==> src/rtl/sdad_framer_pkg.sv <==
// Shared types and helpers for the sigma-delta UART framer.
// Optional feature macro: SDAD_FRAMER_CHECKSUM_EN (see sdad_uart_framer).
package sdad_framer_pkg;

   // Framer FSM states
   typedef enum logic [2:0] {
      ST_IDLE,
      ST_POP,
      ST_REQ,
      ST_ACK,
      ST_DRAIN
   } state_e;

   // Default frame header word
   localparam logic [7:0] C_SYNC_WORD_DEFAULT = 8'hA5;

   // Number of UART words needed to carry one sample
   function automatic int unsigned f_num_words(input int unsigned sample_w,
                                               input int unsigned uart_w);
      return (sample_w + uart_w - 1) / uart_w;
   endfunction

endpackage

==> src/rtl/sdad_sync_fifo.sv <==
// Synchronous first-word-fall-through FIFO with full/empty/level.
// A write while full is accepted only when a read frees a slot in the same cycle.
module sdad_sync_fifo #(
   parameter int unsigned G_WIDTH = 16,
   parameter int unsigned G_DEPTH = 16
) (
   input  logic                       clk,
   input  logic                       rst_n,
   input  logic                       wr_en,
   input  logic [G_WIDTH-1:0]         wr_data,
   input  logic                       rd_en,
   output logic [G_WIDTH-1:0]         rd_data,
   output logic                       full,
   output logic                       empty,
   output logic [$clog2(G_DEPTH):0]   level
);

   localparam int unsigned AW = $clog2(G_DEPTH);

   logic [G_WIDTH-1:0] mem_q [G_DEPTH];
   logic [AW-1:0]      wr_ptr_q, wr_ptr_d;
   logic [AW-1:0]      rd_ptr_q, rd_ptr_d;
   logic [AW:0]        level_q, level_d;
   logic               wr_ok;
   logic               rd_ok;

   assign full    = (level_q == (AW+1)'(G_DEPTH));
   assign empty   = (level_q == '0);
   assign level   = level_q;
   assign rd_data = mem_q[rd_ptr_q];

   // Pointer and occupancy update
   always_comb begin
      rd_ok    = rd_en && !empty;
      wr_ok    = wr_en && (!full || rd_ok);
      wr_ptr_d = wr_ptr_q;
      rd_ptr_d = rd_ptr_q;
      level_d  = level_q;
      if (wr_ok) wr_ptr_d = wr_ptr_q + AW'(1);
      if (rd_ok) rd_ptr_d = rd_ptr_q + AW'(1);
      unique case ({wr_ok, rd_ok})
         2'b10:   level_d = level_q + (AW+1)'(1);
         2'b01:   level_d = level_q - (AW+1)'(1);
         default: level_d = level_q;
      endcase
   end

   // Control registers
   always_ff @(posedge clk or negedge rst_n) begin
      if (!rst_n) begin
         wr_ptr_q <= '0;
         rd_ptr_q <= '0;
         level_q  <= '0;
      end else begin
         wr_ptr_q <= wr_ptr_d;
         rd_ptr_q <= rd_ptr_d;
         level_q  <= level_d;
      end
   end

   // Storage array (contents are don't-care while empty)
   always_ff @(posedge clk) begin
      if (wr_ok) mem_q[wr_ptr_q] <= wr_data;
   end

endmodule

==> src/rtl/sdad_uart_framer.sv <==
// Packs decimator samples into UART frames: SYNC word, then sample bytes MSB first.
// Define SDAD_FRAMER_CHECKSUM_EN to append an XOR checksum of the sample bytes.
module sdad_uart_framer
   import sdad_framer_pkg::*;
#(
   parameter int unsigned C_SAMPLE_WIDTH    = 16,
   parameter int unsigned C_UART_DATA_WIDTH = 8,
   parameter int unsigned C_FIFO_DEPTH      = 16,
   parameter logic [C_UART_DATA_WIDTH-1:0] C_SYNC_WORD = C_UART_DATA_WIDTH'(C_SYNC_WORD_DEFAULT),
   parameter int unsigned C_ACK_TIMEOUT     = 1024
) (
   input  logic                              clk,
   input  logic                              rstb,
   input  logic                              enable,
   input  logic [C_SAMPLE_WIDTH-1:0]         sample,
   input  logic                              sampleValid,
   input  logic                              clr,
   output logic [C_UART_DATA_WIDTH-1:0]      txData,
   output logic                              txSend,
   input  logic                              txBusy,
   input  logic                              txErr,
   output logic [$clog2(C_FIFO_DEPTH):0]     fifoLevel,
   output logic                              overflow,
   output logic                              frameErr
);

   localparam int unsigned NB  = f_num_words(C_SAMPLE_WIDTH, C_UART_DATA_WIDTH);
   localparam int unsigned SRW = NB * C_UART_DATA_WIDTH;
`ifdef SDAD_FRAMER_CHECKSUM_EN
   localparam int unsigned NW  = NB + 1;
`else
   localparam int unsigned NW  = NB;
`endif
   localparam int unsigned CW  = $clog2(NW + 1);
   localparam int unsigned TW  = $clog2(C_ACK_TIMEOUT + 1);

   state_e                        state_q, state_d;
   logic [C_UART_DATA_WIDTH-1:0]  txData_q, txData_d;
   logic                          txSend_q, txSend_d;
   logic [SRW-1:0]                sreg_q, sreg_d;
   logic [CW-1:0]                 word_cnt_q, word_cnt_d;
   logic [TW-1:0]                 tmo_q, tmo_d;
   logic                          overflow_q, overflow_d;
   logic                          frameErr_q, frameErr_d;
`ifdef SDAD_FRAMER_CHECKSUM_EN
   logic [C_UART_DATA_WIDTH-1:0]  csum_q, csum_d;
`endif

   logic                          pop;
   logic                          drop;
   logic                          fifo_full;
   logic                          fifo_empty;
   logic [C_SAMPLE_WIDTH-1:0]     fifo_rd_data;
   logic [C_UART_DATA_WIDTH-1:0]  next_byte;

   sdad_sync_fifo #(
      .G_WIDTH (C_SAMPLE_WIDTH),
      .G_DEPTH (C_FIFO_DEPTH)
   ) u_fifo (
      .clk     (clk),
      .rst_n   (rstb),
      .wr_en   (sampleValid),
      .wr_data (sample),
      .rd_en   (pop),
      .rd_data (fifo_rd_data),
      .full    (fifo_full),
      .empty   (fifo_empty),
      .level   (fifoLevel)
   );

   assign txData   = txData_q;
   assign txSend   = txSend_q;
   assign overflow = overflow_q;
   assign frameErr = frameErr_q;
   assign next_byte = sreg_q[SRW-1 -: C_UART_DATA_WIDTH];

   // Next-state, handshake and sticky-flag logic
   always_comb begin
      state_d    = state_q;
      txData_d   = txData_q;
      txSend_d   = 1'b0;
      sreg_d     = sreg_q;
      word_cnt_d = word_cnt_q;
      tmo_d      = tmo_q;
      pop        = 1'b0;
`ifdef SDAD_FRAMER_CHECKSUM_EN
      csum_d     = csum_q;
`endif
      // Clear first so a same-cycle set below takes precedence
      overflow_d = clr ? 1'b0 : overflow_q;
      frameErr_d = clr ? 1'b0 : frameErr_q;

      unique case (state_q)
         ST_IDLE: begin
            if (enable && !fifo_empty && !txBusy) state_d = ST_POP;
         end
         ST_POP: begin
            pop        = 1'b1;
            sreg_d     = SRW'(fifo_rd_data);
            word_cnt_d = '0;
            tmo_d      = '0;
            txData_d   = C_SYNC_WORD;
`ifdef SDAD_FRAMER_CHECKSUM_EN
            csum_d     = '0;
`endif
            state_d    = ST_REQ;
         end
         ST_REQ: begin
            if (txErr || (!txBusy && tmo_q == TW'(C_ACK_TIMEOUT - 1))) begin
               // Abort: mark all words consumed so DRAIN returns to IDLE
               frameErr_d = 1'b1;
               word_cnt_d = CW'(NW);
               state_d    = ST_ACK;
            end else if (txBusy) begin
               state_d = ST_ACK;
            end else begin
               tmo_d    = tmo_q + TW'(1);
               txSend_d = 1'b1;
            end
         end
         ST_ACK: begin
            if (txErr) begin
               frameErr_d = 1'b1;
               word_cnt_d = CW'(NW);
            end
            if (!txBusy) state_d = ST_DRAIN;
         end
         ST_DRAIN: begin
            if (word_cnt_q < CW'(NB)) begin
               txData_d   = next_byte;
               sreg_d     = sreg_q << C_UART_DATA_WIDTH;
               word_cnt_d = word_cnt_q + CW'(1);
               tmo_d      = '0;
`ifdef SDAD_FRAMER_CHECKSUM_EN
               csum_d     = csum_q ^ next_byte;
`endif
               state_d    = ST_REQ;
`ifdef SDAD_FRAMER_CHECKSUM_EN
            end else if (word_cnt_q == CW'(NB)) begin
               txData_d   = csum_q;
               word_cnt_d = word_cnt_q + CW'(1);
               tmo_d      = '0;
               state_d    = ST_REQ;
`endif
            end else begin
               state_d = ST_IDLE;
            end
         end
         default: state_d = ST_IDLE;
      endcase

      drop = sampleValid && fifo_full && !pop;
      if (drop) overflow_d = 1'b1;
   end

   // State and datapath registers
   always_ff @(posedge clk or negedge rstb) begin
      if (!rstb) begin
         state_q    <= ST_IDLE;
         txData_q   <= '0;
         txSend_q   <= 1'b0;
         sreg_q     <= '0;
         word_cnt_q <= '0;
         tmo_q      <= '0;
         overflow_q <= 1'b0;
         frameErr_q <= 1'b0;
`ifdef SDAD_FRAMER_CHECKSUM_EN
         csum_q     <= '0;
`endif
      end else begin
         state_q    <= state_d;
         txData_q   <= txData_d;
         txSend_q   <= txSend_d;
         sreg_q     <= sreg_d;
         word_cnt_q <= word_cnt_d;
         tmo_q      <= tmo_d;
         overflow_q <= overflow_d;
         frameErr_q <= frameErr_d;
`ifdef SDAD_FRAMER_CHECKSUM_EN
         csum_q     <= csum_d;
`endif
      end
   end

endmodule

==> config.mk <==
export PLATFORM = asap7
export DESIGN_NAME = sdad_uart_framer
export DESIGN_NICKNAME = d
export VERILOG_FILES = /design/src/rtl/sdad_framer_pkg.sv /design/src/rtl/sdad_sync_fifo.sv /design/src/rtl/sdad_uart_framer.sv
export SDC_FILE = /design/constraint.sdc
export NUM_CORES = 1
export LEC_CHECK = 0
export ABC_CLOCK_PERIOD_IN_PS = 500
export BUFFER_PORTS_ARGS = -buffer_cell BUFx2_ASAP7_75t_R
export CORE_MARGIN = 1
export CORE_UTILIZATION = 55
export CORNER = TC
export CTS_CLUSTER_SIZE = 28
export DETAILED_ROUTE_END_ITERATION = 6
export HOLD_SLACK_MARGIN = 15.0
export PLACE_DENSITY_LB_ADDON = 0.08
export SKIP_CTS_REPAIR_TIMING = 1
export SLEW_MARGIN = 10
export SYNTH_ARGS = -nofsm -noshare
export SYNTH_HDL_FRONTEND = slang
export SYNTH_SLANG_ARGS = --single-unit
export TNS_END_PERCENT = 20
==> constraint.sdc <==
# times in ps, capacitances in fF
create_clock -name clk -period 500 [get_ports clk]
set_input_delay 50 -clock clk [delete_from_list [all_inputs] [get_ports clk]]
set_output_delay 50 -clock clk [all_outputs]
set_load 2 [all_outputs]
==> impl_metrics.yaml, run 1 <==
final_layout:
  syn2layout_area_growth_pct: 6.292
  seq_area_um2: 95.88
  fin_cells: 1896
  design_area_um2: 231.3
  nNetsFinal: 1754
  antennaDiodeCount: 0
  drive_above_1_share_pct: 37.09
  fill_cells: 2091
  multi_input_area_um2: 103.2
sta:
  maxSlewHeadroom_pct: 1.222
  slew_violations: 0
  timing.final.crit_share_pct: 79.69
  fin_skew_ps: 7.728
  hold_ws_ps: 21.02
  max_freq_mhz: 2510
  setup_tns_ps: 0
  hold_viol_final: 0
  fin_crit_ps: 398.5
  worst_slew_pin_slew_ps: 316.1
  finalSetupViolCount: 0
  rsz0062_at_grt: "no"
clock_tree:
  cts_sinks: 312
  clockBufferDepth: 3
  cts_buffers: 38
  cts-root-buf: "BUFx4"
  cts_tree: "done"
  clkTransAtPathRegs_ps: 16
  clock_tree.htree_level_count: 2
  clock_latency_ps: 100
placement:
  dp.cells: 1775
  portBuffers: 38
  dp_hpwl_mm: 2.680
  place.gp.congestion: 0.5581
  place_area_um2: 218.3
power:
  finalPower_w: 0.003912
  peakVddDrop_mv: 5.273
  power.density_nw_per_um2: 16920
  p_leak_nw: 183.5
critical_path:
  slowest_delay_ps: 99
  crit_cells: 10
  critPathMaxFanout: 11
  r2r_cells: 10
  required_ps: 581
  regToRegEndpoint: "u_fifo.level[3]$_DFFE_PN0P_"
  cp_common_cell: "INVx1"
  path_class: "reg -> reg"
  crit_path_start: "state_q[2]$_DFFE_PN0P_"
  worstPathCellList: "NAND2x2 > OR4x1 > INVx1 > FAx1 > INVx1 > FAx1 > INVx1 > OR2x2 > OA21x2 > XNOR2x2"
  ff2ff_setup_slack_ps: 102
  r2r_start: "state_q[2]$_DFFE_PN0P_"
  cp_data_arrival_time_ps: 480
  crit_path_end: "u_fifo.level[3]$_DFFE_PN0P_"
  critPathCaptureType: "flip-flop"
  crit_path_start_kind: "flip-flop"
  slowest_stage: "DFFASRHQNx1"
  worst-path-buf-inv: 3
  crit_family: "simple AND/OR/NAND/NOR gates"
floorplanning:
  die-height_um: 21.89
  num_rows: 73
  core_area_um2: 390.6
  dieArea_um2: 479.1
  dieWidth_um: 21.89
  start_util_pct: 55.70
  io_pins: 39
detailed_routing:
  wl_m4_um: 347
  ant_nets: 0
  viasPerCell: 7.626
  drt-m2-wl_mm: 1.850
  drt-total-wl_mm: 4.430
  wire_per_inst_um: 2.336
  drt-pass1-iter-count: 4
  num_vias: 14460
  route.detailed.drc: 0
  drtIter0Drc: 283
  dr_wl_m3_mm: 2.141
hold_path:
  holdPathStages: 5
  hp-class: "in -> reg"
grt:
  grt_start_max_net_pins: 156
  overflow: 0
  grt_pass1_wl_mm: 6.658
  grt_pass1_vias: 12370
  grtUsageTotal_pct: 10.84
job:
  maxCapViolations: 0
outcome:
  run_status: "completed"
synth:
  syn_area_um2: 217.6
  ys_ff_latch: 312
  avgSynthCellArea_um2: 0.1332
  syn-instance-count: 1634
  ys_types: 44
  synth_flop_cell: "DFFHQNx1"
  async_flop_share_pct: 17.95
  ys_seq_area_share_pct: 44.07
  yosysWarnings: 1
[cells in the mapped netlist (23+ instances only)]
master / instances / area [µm²]
NAND2x1: 384 / 33.59
OA21x2: 291 / 29.70
DFFHQNx1: 256 / 74.65
INVx1: 144 / 6.299
OA211x2: 91 / 10.61
BUFx2: 77 / 5.613
DFFASRHQNx1: 56 / 21.23
AND2x2: 38 / 3.324
AO21x1: 37 / 3.237
OR3x1: 37 / 3.237
BUFx3: 32 / 2.799
OR4x1: 24 / 2.449
OAI21x1: 23 / 2.683
[kinds of logic after synthesis]
| group | Yosys count | synth area share (%) |
|---|---|---|
| flops | 312 | 44.07 |
| buf+inv | 279 | 8.470 |
| simple gates | 532 | 21.81 |
| other cells | 1 | 0.02010 |
| xor+xnor | 11 | 0.8108 |
| compound gates | 497 | 24.63 |
| fa+ha+maj | 2 | 0.1876 |
[registers in the layout, summed over array words and instances (netlist names)]
name	count
u_fifo.mem_q	256
sreg_q	16
tmo_q	11
txData	8
u_fifo.level	5
u_fifo.rd_ptr_q	4
u_fifo.wr_ptr_q	4
state_q	3
word_cnt_q	2
frameErr	1
overflow	1
txSend	1
[tightest hold or removal path, delay by kind of cell]
family	cells	cell delay, ps
AO/OA/AOI/OAI	2	33
AND/OR/NAND/NOR	1	16
buffers and inverters	2	33
[where the power goes]
group / switching (W) / internal, W / total [W]
Clock: 0.000259 / 0.000307 / 0.000567
Combinational: 0.000778 / 0.000944 / 0.00172
Sequential: 0.000275 / 0.00135 / 0.00162
Total: 0.00131 / 0.00260 / 0.00391
[per-stage QoR]
stage	utilization, %	setup WS (ps)
floorplan	-	139.2
global route	59.21	85.50
CTS	58.09	103.8
finish	59.21	101.5
detailed placement	55.90	107.5
global placement	55.90	116.4
[how the worst min path moves through the flow]
stage | startpoint | endpoint | slack [ps]
after floorplan | rstb | frameErr$_DFF_PN0_ | 29
after global placement | frameErr$_DFF_PN0_ | frameErr$_DFF_PN0_ | 56
after detailed placement | frameErr$_DFF_PN0_ | frameErr$_DFF_PN0_ | 58
after CTS | clr | frameErr$_DFF_PN0_ | -42
after global routing | rstb | sreg_q[13]$_DFFE_PN0P_ | 15
final | txErr | word_cnt_q[0]$_DFFE_PN0P_ | 21
[layout make-up]
cell class | count | share of cell area [%]
inverters | 146 | 2.793
multi-input cells | 1042 | 44.63
well taps | 146 | 1.841
clock buffers | 58 | 3.606
tie cells | 56 | 1.059
flip-flops and latches | 312 | 41.46
repair buffers | 133 | 4.514
clock inverters | 3 | 0.09457
[layout by cell type, fill, tap and decap left out, drive strengths merged, types with 7 or more instances in the layout]
cell type / n
NAND2: 385
OA21: 291
DFFHQN: 256
BUF: 191
INV: 149
OA211: 91
DFFASRHQN: 56
TIEHI: 56
AND2: 38
OR3: 37
AO21: 37
OR4: 25
OAI21: 23
AND3: 20
AO32: 15
AOI21: 12
AO221: 11
XNOR2: 9
OR5: 9
AO33: 8
NOR2: 7
[per-layer routing]
| metal | part of all wire, % | vias up | global-route usage [%] |
|---|---|---|---|
| M7 | 0 | - | 0 |
| M6 | 0 | 0 | 0 |
| M5 | 2.1 | 0 | 1.981 |
| M4 | 7.8 | 87 | 2.512 |
| M3 | 48 | 650 | 21.69 |
| M2 | 42 | 8134 | 26.75 |
| M1 | - | 5587 | - |
Note: power is estimated with default switching activity, not from simulation.
==> run 2, diff against run 1 <==
--- a/config.mk
+++ b/config.mk
@@ -5,7 +5,7 @@
 export SDC_FILE = /design/constraint.sdc
 export NUM_CORES = 1
 export LEC_CHECK = 0
-export ABC_CLOCK_PERIOD_IN_PS = 500
+export ABC_CLOCK_PERIOD_IN_PS = 390
 export BUFFER_PORTS_ARGS = -buffer_cell BUFx2_ASAP7_75t_R
 export CORE_MARGIN = 1
 export CORE_UTILIZATION = 55
==> constraint.sdc (replaced) <==
# times in ps, capacitances in fF
create_clock -name clk -period 390 [get_ports clk]
set_input_delay 39 -clock clk [delete_from_list [all_inputs] [get_ports clk]]
set_output_delay 39 -clock clk [all_outputs]
set_load 2 [all_outputs]
==> impl_metrics.yaml, run 2 (synthesis gave the netlist of run 1 again) <==
outcome:
  run_status: "completed"
detailed_routing:
  wl_m4_um: 395
  drtIter0Drc: 310
  dr_wl_m3_mm: 2.090
  ant_nets: 0
  wire_per_inst_um: 2.318
  num_vias: 14610
  viasPerCell: 7.647
  route.detailed.drc: 0
  drt-m2-wl_mm: 1.852
  drt-total-wl_mm: 4.427
  drt-pass1-iter-count: 4
critical_path:
  cp_common_cell: "OA211x2"
  critPathCaptureType: "flip-flop"
  crit_family: "compound AO/OA/AOI/OAI gates"
  critPathMaxFanout: 155
  slowest_delay_ps: 75
  worstPathCellList: "BUFx24 > OA211x2 > OR3x1 > OA211x2 > AO221x1"
  slowest_stage: "DFFASRHQNx1"
  worst-path-buf-inv: 1
  path_class: "reg -> reg"
  crit_path_start_kind: "flip-flop"
  cp_data_arrival_time_ps: 477
  required_ps: 479
final_layout:
  syn2layout_area_growth_pct: 7.592
  fill_cells: 2083
  largest_register_ffs: 256
  nNetsFinal: 1762
  multi_input_area_um2: 103.2
  drive_above_1_share_pct: 37.59
  antennaDiodeCount: 0
  seq_area_um2: 95.88
  top_register: "u_fifo.mem_q"
  final_common_cell: "NAND2x1"
  final_cell_mix: "NAND2x1, OA21x2, DFFHQNx1"
  design_area_um2: 234.1
  largestRegisters: "u_fifo.mem_q: 256 flops, sreg_q: 16 flops, tmo_q: 11 flops"
sta:
  fin_ws_ps: 2.594
  hold_viol_final: 0
  timing.final.crit_share_pct: 99.33
  rsz0062_at_grt: "no"
  slew_violations: 0
  fin_crit_ps: 387.4
  max_freq_mhz: 2581
  finalSetupViolCount: 0
  worst_slew_pin_slew_ps: 276.5
  fin_skew_ps: 7.213
  maxSlewHeadroom_pct: 13.58
  setup_tns_ps: 0
placement:
  place.gp.congestion: 0.5797
  portBuffers: 38
  dp_slack_ps: 30.06
  dp_hpwl_mm: 2.731
  place_area_um2: 220.0
grt:
  grt_pass1_wl_mm: 6.763
  grtUsageTotal_pct: 10.99
  overflow: 0
  grt_pass1_vias: 12470
  grt_start_max_net_pins: 156
floorplanning:
  start_util_pct: 55.70
  io_pins: 39
  dieArea_um2: 479.1
  core_area_um2: 390.6
  dieWidth_um: 21.89
  die-height_um: 21.89
  num_rows: 73
power:
  peakVddDrop_mv: 10.08
  power.density_nw_per_um2: 21910
  p_leak_nw: 188.7
job:
  maxCapViolations: 0
clock_tree:
  cts_buffers: 39
  cts_sinks: 312
  cts_tree: "done"
  clockBufferDepth: 3
  clock_tree.htree_level_count: 2
  cts-root-buf: "BUFx4"
  clkTransAtPathRegs_ps: 16
  clock_latency_ps: 100
hold_path:
  hp-class: "in -> reg"
==> run 2: cell type report <==
cell class	instances	share of cell area [%]
timing repair buffer	140	5.045
multi-input combinational	1042	44.10
tie	56	1.046
sequential	312	40.96
inverter	146	2.759
clock buffer	68	4.279
tap	146	1.819
==> run 2: final timing paths <==
path | startpoint | end | slack (ps) | depth (start not counted)
min in group asynchronous | rstb | u_fifo.wr_ptr_q[1]$_DFFE_PN0P_ | 26 | 6
max in group asynchronous | rstb | txData[2]$_DFFE_PN0P_ | 318 | 5
worst max-delay path | u_fifo.rd_ptr_q[0]$_DFFE_PN0P_ | sreg_q[3]$_DFFE_PN0P_ | 3 | 5
worst max register to register | u_fifo.rd_ptr_q[0]$_DFFE_PN0P_ | sreg_q[3]$_DFFE_PN0P_ | 3 | 5
worst min register to register | txData[7]$_DFFE_PN0P_ | txData[7]$_DFFE_PN0P_ | 58 | 1
worst min-delay path | sample[2] | u_fifo.mem_q[5][2]$_DFFE_PP_ | 21 | 4
==> run 2: metal layers <==
metal,part of all wire [%],track usage [%]
M6,0,0
M2,42,27.58
M4,8.9,2.576
M3,47,21.70
M5,2.0,1.897
M7,0,0
==> run 2: worst min-delay path, delay by kind of cell <==
| kind | cells | cell delay, ps |
|---|---|---|
| buffers and inverters | 3 | 63 |
| AO/OA/AOI/OAI | 1 | 30 |
==> run 2: where the power goes <==
| part | switching, W | internal [W] |
|---|---|---|
| combinational | 0.00101 | 0.00123 |
| sequential | 0.000349 | 0.00173 |
| clock | 0.000340 | 0.000473 |
==> run 2: through the flow <==
step           util [%]  total power [W]  hold slack (ps)  cells
2_1_floorplan         -         0.004087            17.84   1689
3_3_place_gp      56.32         0.004301            54.19   1786
3_5_place_dp      56.32         0.004316            55.25   1786
4_1_cts           58.89         0.005117           -54.45   1854
5_1_grt           59.93         0.005303            14.28   1910
6_report          59.93         0.005130            21.36   1910
==> run 3, diff against run 2 <==
--- a/config.mk
+++ b/config.mk
@@ -7,8 +7,10 @@
 export LEC_CHECK = 0
 export ABC_CLOCK_PERIOD_IN_PS = 390
 export BUFFER_PORTS_ARGS = -buffer_cell BUFx2_ASAP7_75t_R
+export CELL_PAD_IN_SITES_DETAIL_PLACEMENT = 0
+export CELL_PAD_IN_SITES_GLOBAL_PLACEMENT = 2
 export CORE_MARGIN = 1
-export CORE_UTILIZATION = 55
+export CORE_UTILIZATION = 43
 export CORNER = TC
 export CTS_CLUSTER_SIZE = 28
 export DETAILED_ROUTE_END_ITERATION = 6
==> impl_metrics.yaml, run 3 (synthesis gave the netlist of run 1 again) <==
grt:
  grt_start_max_net_pins: 60
  overflow: 0
  grtUsageTotal_pct: 9.494
  grt_pass1_vias: 12220
  grt_pass1_wl_mm: 7.079
power:
  p_leak_nw: 187.2
  power.density_nw_per_um2: 21730
  peakVddDrop_mv: 6.284
sta:
  setup_tns_ps: 0
  hold_ws_ps: 17.92
  maxSlewHeadroom_pct: 39.94
  fin_crit_ps: 366.2
  finalSetupViolCount: 0
  max_freq_mhz: 2730
  rsz0062_at_grt: "no"
  hold_viol_final: 0
  fin_ws_ps: 23.76
  slew_violations: 0
  fin_skew_ps: 8.988
  timing.final.crit_share_pct: 93.91
  worst_slew_pin_slew_ps: 192.2
final_layout:
  drive_above_1_share_pct: 36.37
  seq_area_um2: 95.88
  final_common_cell: "NAND2x1"
  syn2layout_area_growth_pct: 6.802
  antennaDiodeCount: 0
  largest_register_ffs: 256
  top_register: "u_fifo.mem_q"
  nNetsFinal: 1745
  largestRegisters: "u_fifo.mem_q: 256 flops, sreg_q: 16 flops, tmo_q: 11 flops"
  final_cell_mix: "NAND2x1, OA21x2, DFFHQNx1"
  multi_input_area_um2: 103.2
  fill_cells: 2568
  fin_cells: 1898
  design_area_um2: 232.4
floorplanning:
  start_util_pct: 43.22
  io_pins: 39
  dieArea_um2: 600.0
  die-height_um: 24.49
  core_area_um2: 503.4
  num_rows: 83
  dieWidth_um: 24.49
detailed_routing:
  wl_m4_um: 248
  route.detailed.drc: 0
  wire_per_inst_um: 2.527
  drtIter0Drc: 271
  num_vias: 14330
  drt-pass1-iter-count: 4
  dr_wl_m3_mm: 2.255
  drt-m2-wl_mm: 2.220
  ant_nets: 0
  viasPerCell: 7.547
  drt-total-wl_mm: 4.797
placement:
  portBuffers: 38
  dp.cells: 1807
  place.gp.congestion: 0.5448
  dp_slack_ps: 32.75
  dp_hpwl_mm: 3.004
  place_area_um2: 220.7
critical_path:
  critPathCaptureType: "flip-flop"
  worstPathCellList: "OR4x1 > OR4x2 > OAI21x1 > INVx4 > AOI211x1 > OA21x2 > BUFx2"
  cp_data_arrival_time_ps: 436
  crit_path_start_kind: "flip-flop"
  path_class: "reg -> reg"
  slowest_stage: "DFFASRHQNx1"
  slowest_delay_ps: 74
  critPathMaxFanout: 13
  required_ps: 460
hold_path:
  hp-class: "in -> reg"
clock_tree:
  cts_buffers: 19
  clock_latency_ps: 91
  clockBufferDepth: 3
  clkTransAtPathRegs_ps: 19
  clock_tree.htree_level_count: 1
  cts_sinks: 312
  cts-root-buf: "BUFx8"
  cts_tree: "done"
job:
  maxCapViolations: 0
outcome:
  run_status: "completed"
==> run 3: layout make-up <==
cell class                      instances  area share (%)
Clock buffer                           29           3.081
Clock inverter                          4          0.1129
Inverter                              146           2.780
Multi-Input combinational cell       1042           44.42
Sequential cell                       312           41.26
Tap cell                              166           2.083
Tie cell                               56           1.054
Timing Repair Buffer                  143           5.208
==> run 3: path summary, 6_finish.rpt <==
kind | from | endpoint | slack [ps] | cells past startpoint
max in group asynchronous | rstb | u_fifo.rd_ptr_q[2]$_DFFE_PN0P_ | 295 | 5
setup reg to reg | tmo_q[2]$_DFFE_PN0P_ | state_q[0]$_DFFE_PN0P_ | 24 | 7
setup / recovery | tmo_q[2]$_DFFE_PN0P_ | state_q[0]$_DFFE_PN0P_ | 24 | 7
hold reg to reg | txData[0]$_DFFE_PN0P_ | txData[0]$_DFFE_PN0P_ | 58 | 1
hold / removal | sample[1] | u_fifo.mem_q[11][1]$_DFFE_PP_ | 18 | 3
min in group asynchronous | rstb | tmo_q[4]$_DFFE_PN0P_ | 28 | 6
==> run 3: critical path, delay by kind of cell, from the launching register on <==
family          cells  cell delay (ps)
simple gates        2              121
compound gates      3              103
buf+inv             2               43
flops               1               74
==> run 3: per-stage QoR <==
step | power (W) | util [%]
after floorplan | 0.004087 | -
after global placement | 0.004342 | 43.85
after detailed placement | 0.004347 | 43.85
after CTS | 0.005058 | 45.32
after global routing | 0.005229 | 46.16
final | 0.005049 | 46.16
==> run 3: per-layer routing <==
layer / track usage, % / share of wire, % / vias up
M7: 0 / 0 / -
M1: - / - / 5561
M2: 24.97 / 46 / 8186
M6: 0 / 0 / 0
M4: 1.326 / 5.2 / 63
M3: 18.60 / 47 / 515
M5: 1.425 / 1.5 / 0
==> run 3: report_power, final <==
part           switching, W  leakage [nW]  internal (W)
Sequential         0.000347          67.4       0.00173
Combinational       0.00103           109       0.00123
Clock              0.000334          11.2      0.000383
Total               0.00171           187       0.00334
